--- src/rtl/mux_scan_n_pkg.sv ---
// Shared types and constants for the scanning channel multiplexer.
// Also provides the select-width helper used by the interface and top.
package mux_scan_pkg;
   localparam logic MODE_MANUAL = 1'b0;
   localparam logic MODE_SCAN   = 1'b1;

   typedef enum logic {ST_MANUAL = 1'b0, ST_SCAN = 1'b1} state_t;

   // Channel-id width; a single channel still needs a 1-bit select.
   function automatic int selw(input int n);
      return (n > 1) ? $clog2(n) : 1;
   endfunction
endpackage

--- src/rtl/mux_scan_n_if.sv ---
// Control/data bundle between a source bank and the scanning multiplexer.
interface mux_scan_n_if
   import mux_scan_pkg::*;
#(
   parameter int N_CH = 4,
   parameter int W    = 1,
   parameter int SELW = selw(N_CH)
);
   logic              en;
   logic              mode;
   logic [SELW-1:0]   sel;
   logic [N_CH-1:0]   mask;
   logic [N_CH*W-1:0] din;
   logic [W-1:0]      dout;
   logic [SELW-1:0]   ch;
   logic              strobe;
   logic              none_active;

   modport master (output en, mode, sel, mask, din,
                   input  dout, ch, strobe, none_active);
   modport slave  (input  en, mode, sel, mask, din,
                   output dout, ch, strobe, none_active);
endinterface

--- src/rtl/mux_scan_n_rr_next_sel.sv ---
// Round-robin successor search: lowest set mask bit strictly above cur,
// wrapping to the lowest set bit overall; returns cur's own index if it is the only one set.
module rr_next_sel #(
   parameter int N  = 4,
   parameter int IW = 2
) (
   input  logic [N-1:0]  mask,
   input  logic [IW-1:0] cur,
   output logic [IW-1:0] nxt,
   output logic          any_set
);
   logic [IW-1:0] lo, hi;
   logic          found;

   // Descending walk: the last hit is the lowest qualifying index.
   always_comb begin
      lo    = '0;
      hi    = '0;
      found = 1'b0;
      for (int i = N - 1; i >= 0; i--) begin
         if (mask[i]) begin
            lo = IW'(i);
            if (i > int'(cur)) begin
               hi    = IW'(i);
               found = 1'b1;
            end
         end
      end
      any_set = |mask;
      nxt     = found ? hi : lo;
   end
endmodule

--- src/rtl/mux_scan_n.sv ---
// N-channel registered mux with manual select or dwell-timed auto-scan
// over unmasked channels; strobes whenever the output channel changes.
module mux_scan_n
   import mux_scan_pkg::*;
#(
   parameter int N_CH  = 4,
   parameter int W     = 1,
   parameter int DWELL = 4
) (
   input logic        clk,
   input logic        rst_n,
   mux_scan_n_if.slave bus
);
   localparam int SELW = selw(N_CH);
   localparam int CW   = (DWELL > 1) ? $clog2(DWELL) : 1;
   localparam logic [CW-1:0] CNT_LAST = CW'(DWELL - 1);

   state_t          state_q, state_d;
   logic [CW-1:0]   cnt_q, cnt_d;
   logic [SELW-1:0] ch_q, ch_d, nxt_ch;
   logic [W-1:0]    dout_q, dout_d;
   logic            strobe_q, strobe_d, none_q, none_d;
   logic            any_set, cur_masked, advance, mode_chg;
   logic [W-1:0]    chan [N_CH];

   for (genvar k = 0; k < N_CH; k++) begin : g_slice
      assign chan[k] = bus.din[k*W +: W];
   end

   rr_next_sel #(.N(N_CH), .IW(SELW)) u_next (
      .mask    (bus.mask),
      .cur     (ch_q),
      .nxt     (nxt_ch),
      .any_set (any_set)
   );

   // An out-of-range channel left over from manual mode counts as masked.
   assign cur_masked = (int'(ch_q) >= N_CH) || !bus.mask[ch_q];

   always_comb begin
      state_d  = state_q;
      cnt_d    = cnt_q;
      ch_d     = ch_q;
      dout_d   = dout_q;
      none_d   = none_q;
      strobe_d = 1'b0;
      mode_chg = 1'b0;
      advance  = 1'b0;
      if (bus.en) begin
         state_d  = (bus.mode == MODE_SCAN) ? ST_SCAN : ST_MANUAL;
         mode_chg = (state_d != state_q);
         if (state_d == ST_MANUAL) begin
            ch_d   = bus.sel;
            cnt_d  = '0;
            none_d = 1'b0;
         end else if (!any_set) begin
            cnt_d  = '0;
            none_d = 1'b1;
         end else begin
            none_d  = 1'b0;
            // The entry edge restarts the dwell rather than counting toward it.
            advance = cur_masked || (!mode_chg && cnt_q == CNT_LAST);
            if (advance) ch_d = nxt_ch;
            cnt_d = (advance || mode_chg) ? '0 : cnt_q + 1'b1;
         end
         dout_d = (int'(ch_d) < N_CH) ? chan[ch_d] : '0;
         if (state_d == ST_SCAN && !any_set) dout_d = '0;
         strobe_d = (ch_d != ch_q);
      end
   end

   always_ff @(posedge clk or negedge rst_n) begin
      if (!rst_n) begin
         state_q  <= ST_MANUAL;
         cnt_q    <= '0;
         ch_q     <= '0;
         dout_q   <= '0;
         strobe_q <= 1'b0;
         none_q   <= 1'b0;
      end else begin
         state_q  <= state_d;
         cnt_q    <= cnt_d;
         ch_q     <= ch_d;
         dout_q   <= dout_d;
         strobe_q <= strobe_d;
         none_q   <= none_d;
      end
   end

   assign bus.dout        = dout_q;
   assign bus.ch          = ch_q;
   assign bus.strobe      = strobe_q;
   assign bus.none_active = none_q;
endmodule

--- src/flat_wrapper.sv ---
// flat-port wrapper written by rule: the top's interface ports become plain ports
module mux_scan_n_flat import mux_scan_pkg::*;
#(
   parameter int N_CH  = 4,
   parameter int W     = 1,
   parameter int DWELL = 4
)
  (clk, rst_n, bus_en, bus_mode, bus_sel, bus_mask, bus_din, bus_dout, bus_ch, bus_strobe, bus_none_active);
  mux_scan_n_if #(.N_CH(N_CH), .W(W)) bus_i ();
  input logic clk;
  input logic rst_n;
  input wire logic [$bits(bus_i.en)-1:0] bus_en;
  input wire logic [$bits(bus_i.mode)-1:0] bus_mode;
  input wire logic [$bits(bus_i.sel)-1:0] bus_sel;
  input wire logic [$bits(bus_i.mask)-1:0] bus_mask;
  input wire logic [$bits(bus_i.din)-1:0] bus_din;
  output wire logic [$bits(bus_i.dout)-1:0] bus_dout;
  output wire logic [$bits(bus_i.ch)-1:0] bus_ch;
  output wire logic [$bits(bus_i.strobe)-1:0] bus_strobe;
  output wire logic [$bits(bus_i.none_active)-1:0] bus_none_active;
  assign bus_i.en = bus_en;
  assign bus_i.mode = bus_mode;
  assign bus_i.sel = bus_sel;
  assign bus_i.mask = bus_mask;
  assign bus_i.din = bus_din;
  assign bus_dout = bus_i.dout;
  assign bus_ch = bus_i.ch;
  assign bus_strobe = bus_i.strobe;
  assign bus_none_active = bus_i.none_active;
  mux_scan_n #(.N_CH(N_CH), .W(W), .DWELL(DWELL)) u_core (.clk(clk), .rst_n(rst_n), .bus(bus_i));
endmodule
--- config.mk ---
export PLATFORM = ihp-sg13g2
export DESIGN_NAME = mux_scan_n_flat
export DESIGN_NICKNAME = d
export VERILOG_FILES = /design/src/rtl/mux_scan_n_pkg.sv /design/src/rtl/mux_scan_n_if.sv /design/src/rtl/mux_scan_n_rr_next_sel.sv /design/src/rtl/mux_scan_n.sv /design/src/flat_wrapper.sv
export SDC_FILE = /design/constraint.sdc
export NUM_CORES = 1
export LEC_CHECK = 0
export ABC_AREA = 1
export BUFFER_PORTS_ARGS = -buffer_cell sg13g2_buf_4
export CORE_AREA = 22 22 85 88
export DETAILED_ROUTE_END_ITERATION = 10
export DIE_AREA = 0 0 107 110
export GPL_TIMING_DRIVEN = 1
export HOLD_SLACK_MARGIN = 0.06
export MAX_ROUTING_LAYER = Metal4
export SLEW_MARGIN = 20
export SYNTH_ARGS = -nofsm -noshare
export SYNTH_HDL_FRONTEND = slang
export SYNTH_SLANG_ARGS = --single-unit
--- constraint.sdc ---
create_clock -name clk -period 2 [get_ports clk]
set_input_delay 0.2 -clock clk [delete_from_list [all_inputs] [get_ports clk]]
set_output_delay 0.2 -clock clk [all_outputs]
set_load 0.005 [all_outputs]
==> metrics.cfg, run 1 <==
[flow_run]
drv_cap=0

[die]
row_count=17
num_io_pins=19
start_util_pct=26.5
fp.dieH_um=110
die-area_um2=11800
die-width_um=107
core_area_um2=4040
nWellTaps=0

[place]
gp_congestion=0.627
io_buffers=18
hpwl_um=1830
pre_cts_slack_ns=0.758

[drt]
drtPass1Iterations=4
wire_per_inst_um=20.0
num_vias=561
postRouteAntennaNets=0
drt_iter0_drc=22
metal2_length_um=1230
metal4_length_um=2
drc_errors=0
totalWireLength_um=2120
vias_per_cell=5.29
metal3RoutedLength_um=881

[yosys]
syn_area_per_cell_um2=12.7
syn-num-nets=98
yosysSeqAreaShare_pct=36.6
yosysUniqueCellTypes=18
synthFlopType=dfrbpq_1
synth_cells=84
synthesis.area_um2=1070
synth.ff_latch_count=8
yosysWarnings=1

[clock_tree]
cts.path.max_buffers=2
cts_tree=done
worstSkewPairLatency_ns=0.15
cts_buffers=3
path_clk_slew_ns=0.05
cts_resized=0
root_buffer=buf_2
cts_setup_buffers=0
htreeDepth=1
postCtsHoldBufs=0
clock-sinks=8

[power_and_ir_drop]
power_leakage_nw=176
peakVddDrop_mv=2.31
pwr_density_cell_nw_per_um2=340
total_power_uw=465

[worst_hold_path]
hold_class=primary input to register
hold_start=bus_mode

[timing]
fin_hold_ws_ns=0.221
slew_headroom_pct=93.1
tightestPinTransition_ns=0.173
drv_slew=0
max_clock_freq_ghz=0.786
setup_viol=0
rsz0062_at_grt=no
tns_ns=0
setup_ws_ns=0.727
fin_crit_sh_pct=63.6
skew_ns=0.00427
drv_fanout=0
hold_viol=0
fin_crit_ns=1.27

[global_routing]
metal3_usage_pct=4.04
grt_use_total_pct=3.78
overflow=0
use_metal2_pct=7.23
use_metal4_pct=0
grt_busiest_layer=Metal2
grt_pass1_vias=580
grt_antenna_before_repair=0
grt_start_max_net_pins=9
grt_pass1_wl_um=3430

[setup_path]
cpPeakStageDelay_ns=0.23
path_max_fanout=6
crit_buf_inv=1
end_kind=register
start_kind=register
critPathCapture=u_core.bus.dout$_DFFE_PN0P_
worstPathCellList=buf_1 > a21oi_1 > a21oi_1 > nand2_2 > a21oi_2 > nand2_2 > nand2_2 > nand2_1 > nand3_1 > nand3_1 > nand2_1
cp.depth=11
worst_r2r_endpoint=u_core.bus.dout$_DFFE_PN0P_
cp_common_cell=nand2_2
crit_type=register to register
cp_slowest_cell=dfrbpq_1
cp.required_ns=2.04
cp_top_family=simple AND/OR/NAND/NOR gates
reg2reg_slack_ns=0.73
arrival_ns=1.31
critical_path.reg2reg.startpoint=u_core.bus.ch[0]$_DFFE_PN0P_
r2r_cells=11
startpoint=u_core.bus.ch[0]$_DFFE_PN0P_

[layout]
fin_nets=122
syn_to_final_growth_pct=27.6
layout-drive-gt1-share_pct=38.7
final_cell_mix=18 x buf_4, 14 x nand2_2, 13 x nand2_1, 10 x a21oi_1
final_common_cell=buf_4
num_antenna_cells=0

[outcome]
status=complete, no violations

==> state kept, by name (all words and copies together) (netlist names) <==
signal / cells
u_core.bus.dout: 1
u_core.state_q: 1
u_core.cnt_q: 2
u_core.bus.strobe: 1
u_core.bus.ch: 2
u_core.bus.none_active: 1
==> logic make-up (layout without fill, tap and decap cells) <==
| group | Yosys count | in the layout | share of synthesized area, % |
|---|---|---|---|
| simple gates | 48 | 48 | 40.7 |
| compound gates | 13 | 13 | 11.5 |
| buf+inv | 12 | 34 | 7.12 |
| flops | 8 | 8 | 36.6 |
| xor+xnor | 3 | 3 | 4.07 |
==> tightest hold or removal path: stages <==
cell	delay, ns
buf_4	0.07
nand2_1	0.03
o21ai_1	0.04
==> stage by stage <==
step / instance area (um^2) / util [%] / cells
CTS: 1370 / 33.8 / 106
finish: 1370 / 33.8 / 106
global route: 1370 / 33.8 / 106
floorplan: 1070 / - / 84
global placement: 1340 / 33.1 / 103
detailed placement: 1340 / 33.1 / 103
==> worst min path at each step <==
stage	endpoint	slack, ns	depth (start not counted)
after floorplan	u_core.cnt_q[1]$_DFFE_PN0P_	0.27	2
after detailed placement	u_core.bus.dout$_DFFE_PN0P_	0.29	2
after global placement	u_core.cnt_q[1]$_DFFE_PN0P_	0.28	2
after CTS	u_core.state_q$_DFFE_PN0P_	0.21	3
after global routing	u_core.state_q$_DFFE_PN0P_	0.22	3
final	u_core.state_q$_DFFE_PN0P_	0.22	3
==> Yosys cell counts, types with 2 or more instances <==
cell type,count,area (um^2)
inv_1,8,43.5
nand3_1,6,54.4
nor3_1,3,27.2
nand2_2,14,152
dfrbpq_1,8,392
nand2_1,13,94.3
nor2_1,8,58.1
o21ai_1,2,18.1
a21oi_1,10,90.7
xnor2_1,3,43.5
inv_2,2,14.5
==> layer usage <==
| layer | part of all wire (%) | vias to the layer above |
|---|---|---|
| Metal5 | 0 | - |
| Metal3 | 42 | 2 |
| Metal4 | 0.094 | 0 |
| Metal1 | - | 319 |
| Metal2 | 58 | 240 |
==> area by class of cell <==
cell class / instances / area [um^2]
Timing Repair Buffer: 20 / 276
Clock buffer: 3 / 27.2
Fill cell: 269 / 2670
Sequential cell: 8 / 392
Inverter: 11 / 68.9
Multi-Input combinational cell: 64 / 602
==> where the power goes <==
part | switching [mW] | total [mW] | internal, mW
sequential | 0.0136 | 0.258 | 0.244
combinational | 0.0741 | 0.145 | 0.0712
clock | 0.0320 | 0.0618 | 0.0296
total | 0.120 | 0.465 | 0.345
Power figures use the tool's default switching activity.
==> run 2, diff against run 1 <==
- clock period: 2 -> 1.15 ns (I/O delays scaled with it)
==> run 2 against run 1 <==
Against the previous run: power up 78%; critical endpoint unchanged; clock skew shrank 0.0035 ns; critical path depth up 2; largest cell class unchanged; wire length rose by 6.6%; sequential power increased by 76%; non-clock buffer count up 5; register-to-register slack got worse by 0.67 ns.
==> metrics.cfg, run 2 (synthesis gave the netlist of run 1 again) <==
[outcome]
status=complete, no violations

[clock_tree]
htreeDepth=1
postCtsHoldBufs=0
worstSkewPairLatency_ns=0.15
cts_buffers=3
cts.path.max_buffers=2
cts_tree=done
clock-sinks=8
root_buffer=buf_2
path_clk_slew_ns=0.05

[layout]
fin_cells=111
final_common_cell=buf_4
layout-drive-gt1-share_pct=39.6
fin_util_pct=34.9
fin_nets=127
num_antenna_cells=0
syn_to_final_growth_pct=31.7
final_cell_area_um2=1410
final_cell_mix=18 x buf_4, 15 x nand2_2, 12 x nand2_1, 10 x a21oi_1

[drt]
postRouteAntennaNets=0
num_vias=561
vias_per_cell=5.05
totalWireLength_um=2260
drtPass1Iterations=4
drc_errors=0
drt_iter0_drc=24
wire_per_inst_um=20.4

[setup_path]
end_kind=register
startpoint=u_core.bus.ch[0]$_DFFE_PN0P_
r2r_cells=13
arrival_ns=1.13
cp.required_ns=1.19
worst_r2r_endpoint=u_core.bus.dout$_DFFE_PN0P_
start_kind=register
path_max_fanout=8
critPathCapture=u_core.bus.dout$_DFFE_PN0P_
reg2reg_slack_ns=0.05
crit_type=register to register
critical_path.reg2reg.startpoint=u_core.bus.ch[0]$_DFFE_PN0P_

[timing]
drv_slew=0
rsz0062_at_grt=yes
slew_headroom_pct=94.3
fin_crit_sh_pct=95.4
fin_hold_ws_ns=0.146
drv_fanout=0
hold_viol=0
max_clock_freq_ghz=0.911
setup_viol=0
skew_ns=0.000768
tightestPinTransition_ns=0.143
fin_crit_ns=1.10

[worst_hold_path]
hold_class=primary input to register
holdPathStages=3
hold_start=bus_mode

[die]
nWellTaps=0
die-area_um2=11800
start_util_pct=26.5
num_io_pins=19
fp.dieH_um=110
row_count=17
core_area_um2=4040
die-width_um=107

[place]
hpwl_um=1920
io_buffers=18
place_area_um2=1350
dp.cells=104
gp_congestion=0.626

[power_and_ir_drop]
peakVddDrop_mv=2.35
power_leakage_nw=170
pwr_density_cell_nw_per_um2=588

[flow_run]
drv_cap=0

[global_routing]
overflow=0
grt_use_total_pct=4.03
grt_start_max_net_pins=9
grt_antenna_before_repair=0
grt_pass1_wl_um=3790
grt_pass1_vias=632

[run 2: metrics by stage]
stage | power (mW) | setup slack, ns | TNS (ns)
finish | 0.829 | 0.0524 | 0
global route | 0.882 | -0.0833 | -0.151
CTS | 0.825 | 0.0253 | 0
detailed placement | 0.715 | -0.0195 | -0.0243
global placement | 0.706 | 0.0117 | 0
floorplan | 0.604 | 0.0916 | 0
[run 2: how the worst min path moves through the flow]
stage | slack [ns] | endpoint
finish | 0.15 | u_core.state_q$_DFFE_PN0P_
global route | 0.15 | u_core.state_q$_DFFE_PN0P_
CTS | 0.15 | u_core.state_q$_DFFE_PN0P_
detailed placement | 0.29 | u_core.cnt_q[1]$_DFFE_PN0P_
global placement | 0.28 | u_core.cnt_q[1]$_DFFE_PN0P_
floorplan | 0.21 | u_core.bus.ch[0]$_DFFE_PN0P_
[run 2: worst max-delay path: stages (launching register included)]
cell and delay [ns]:
dfrbpq_2 0.25, nand2_2 0.06, nand2_2 0.04, nand2_2 0.05, nand2_2 0.04, nand2_2 0.08, nand2_2 0.05, nand2_2 0.05
nand2_2 0.05, nand2_2 0.09, nand2_1 0.05, nand3_1 0.07, nand3_1 0.05, nand2_1 0.04
[run 2: repair_timing]
item | in CTS | in global routing
endpoints found under the setup margin | 2 | 2
gates resized for setup | 1 | 2
setup buffers | 0 | 4
[run 2: metal layers]
layer	vias to the layer above	part of all wire [%]	wire (um)	global-route usage, %
Metal5	-	0	0	-
Metal4	0	0.93	21	0
Metal3	4	38	853	3.85
Metal2	229	61	1380	8.29
Metal1	328	-	-	-
[run 2: area by class of cell]
cell class,instances,area [um^2]
fill,282,2630
multi-input combinational,64,606
sequential,8,396
timing repair buffer,25,312
inverter,11,68.9
clock buffer,3,27.2
[run 2: report_power, final]
| part | switching (mW) | internal (mW) |
|---|---|---|
| Clock | 0.0543 | 0.0514 |
| Combinational | 0.134 | 0.134 |
| Sequential | 0.0271 | 0.428 |
==> run 3, diff against run 2 <==
- clock period: 1.15 -> 1.2 ns (I/O delays scaled with it)
==> run 3 against run 2 <==
Against the previous run: combinational power decreased by 10%; register-to-register slack improved by 0.07 ns; sequential cell count unchanged; via count increased by 5.7%; power decreased by 5.4%; sequential power decreased by 4.4%; global-route usage decreased by 0.19 points; critical path depth unchanged; clock-buffer cell count unchanged; sequential share of layout area increased by 0.67 points; cell count decreased by 3.6%; critical path type unchanged.
==> metrics.cfg, run 3 (synthesis gave the netlist of run 1 again) <==
[setup_path]
crit_type=register to register
start_kind=register
path_max_fanout=8
cp_slowest_cell=dfrbpq_2
crit_buf_inv=0
critPathCapture=u_core.bus.dout$_DFFE_PN0P_
critical_path.reg2reg.startpoint=u_core.bus.ch[0]$_DFFE_PN0P_
worstPathCellList=nand2_2 > nand2_1 > nand2_2 > nand2_2 > nand2_2 > nand2_2 > nand2_2 > nand2_2 > nand2_2 > nand2_1 > nand3b_1 > nand3_1 > nand2_1
cp.required_ns=1.24
end_kind=register
r2r_cells=13
worst_r2r_endpoint=u_core.bus.dout$_DFFE_PN0P_
cpPeakStageDelay_ns=0.26
reg2reg_slack_ns=0.13
arrival_ns=1.12
cp_common_cell=nand2_2
startpoint=u_core.bus.ch[0]$_DFFE_PN0P_
cp_top_family=simple AND/OR/NAND/NOR gates
cp.depth=13

[drt]
totalWireLength_um=2220
drc_errors=0
drtPass1Iterations=4
num_vias=593
metal2_length_um=1260
metal4_length_um=60
metal3RoutedLength_um=899
drt_iter0_drc=28
postRouteAntennaNets=0
vias_per_cell=5.54
wire_per_inst_um=20.7

[die]
die-area_um2=11800
num_io_pins=19
fp.dieH_um=110
die-width_um=107
row_count=17
core_area_um2=4040
nWellTaps=0
start_util_pct=26.5

[clock_tree]
cts_tree=done
postCtsHoldBufs=0
root_buffer=buf_2
cts_setup_buffers=0
cts_buffers=3
path_clk_slew_ns=0.05
clock-sinks=8
cts.path.max_buffers=2
htreeDepth=1
worstSkewPairLatency_ns=0.15

[power_and_ir_drop]
internal_power_uw=580
pwr_density_cell_nw_per_um2=570
power_leakage_nw=174
power_frac_clock_pct=13.8
comb_power_share_pct=30.7
total_power_uw=785
power_frac_seq_pct=55.5
sw_frac_of_total_pct=26.1
power_switching_uw=205
peakVddDrop_mv=2.25

[timing]
fin_crit_sh_pct=89.4
max_clock_freq_ghz=0.932
fin_crit_ns=1.07
tightestPinTransition_ns=0.155
skew_ns=0.000933
tns_ns=0
fin_hold_ws_ns=0.142
drv_slew=0
hold_viol=0
setup_viol=0
setup_ws_ns=0.127
rsz0062_at_grt=no
slew_headroom_pct=93.8
drv_fanout=0

[place]
io_buffers=18
place_area_um2=1350
gp_congestion=0.627
hpwl_um=1910
pre_cts_slack_ns=0.0607

[global_routing]
grt_pass1_wl_um=3520
grt_start_max_net_pins=9
grt_antenna_before_repair=0
overflow=0
grt_pass1_vias=587
grt_use_total_pct=3.85

[layout]
fin_nets=123
fill_cells=277
final_cell_area_um2=1380
num_antenna_cells=0
syn_to_final_growth_pct=28.6
layout-drive-gt1-share_pct=40.2
final_cell_mix=18 x buf_4, 14 x nand2_2, 13 x nand2_1, 10 x a21oi_1
final_common_cell=buf_4

[flow_run]
drv_cap=0

[outcome]
status=complete, no violations

[worst_hold_path]
hold_class=primary input to register

[run 3: cell types whose count changed in the layout (fill, tap and decap cells not counted)]
| cell | before | now |
|---|---|---|
| buf_1 | 7 | 3 |
| nand2_1 | 12 | 13 |
| nand2_2 | 15 | 14 |
[run 3: worst min-delay path, delay by kind of cell]
family / cells / cell delay [ns]
buf+inv: 1 / 0.07
simple gates: 1 / 0.04
compound gates: 1 / 0.04
[run 3: power groups by stage]
stage | logic, mW | clock network, mW | registers (mW)
finish | 0.241 | 0.108 | 0.435
global route | 0.269 | 0.121 | 0.438
CTS | 0.245 | 0.113 | 0.433
detailed placement | 0.244 | 0 | 0.438
global placement | 0.239 | 0 | 0.436
floorplan | 0.143 | 0 | 0.436
[run 3: layout make-up]
| type | count | area, um^2 | share of cell area, % |
|---|---|---|---|
| repair buffers | 21 | 283 | 20.6 |
| multi-input cells | 64 | 602 | 43.7 |
| inverters | 11 | 68.9 | 5.01 |
| clock buffers | 3 | 27.2 | 1.98 |
| flip-flops and latches | 8 | 396 | 28.7 |
[run 3: worst min-delay path by stage]
stage | startpoint | endpoint | slack [ns] | depth (start not counted)
final | bus_mode | u_core.state_q$_DFFE_PN0P_ | 0.14 | 3
after global routing | bus_mode | u_core.state_q$_DFFE_PN0P_ | 0.14 | 3
after CTS | bus_mode | u_core.state_q$_DFFE_PN0P_ | 0.14 | 3
after detailed placement | u_core.cnt_q[1]$_DFFE_PN0P_ | u_core.cnt_q[1]$_DFFE_PN0P_ | 0.28 | 2
after global placement | u_core.cnt_q[1]$_DFFE_PN0P_ | u_core.cnt_q[1]$_DFFE_PN0P_ | 0.28 | 2
after floorplan | rst_n | u_core.bus.ch[0]$_DFFE_PN0P_ | 0.22 | 0
[run 3: repair_timing]
item / CTS / global route
endpoints found under the hold margin: 0 / 0
gates resized for setup: 0 / 2
setup endpoints to repair: 0 / 2
[run 3: stage by stage]
step | util (%) | std cells
after CTS | 34.0 | 107
after floorplan | - | 84
after global placement | 33.3 | 104
final | 34.1 | 107
after global routing | 34.1 | 107
after detailed placement | 33.3 | 104
[run 3: per-layer routing]
| metal | global-route usage (%) | share of wire [%] | vias to the layer above |
|---|---|---|---|
| Metal5 | - | 0 | - |
| Metal4 | 0 | 2.7 | 0 |
| Metal3 | 3.89 | 41 | 14 |
| Metal2 | 7.64 | 57 | 257 |
| Metal1 | - | - | 322 |
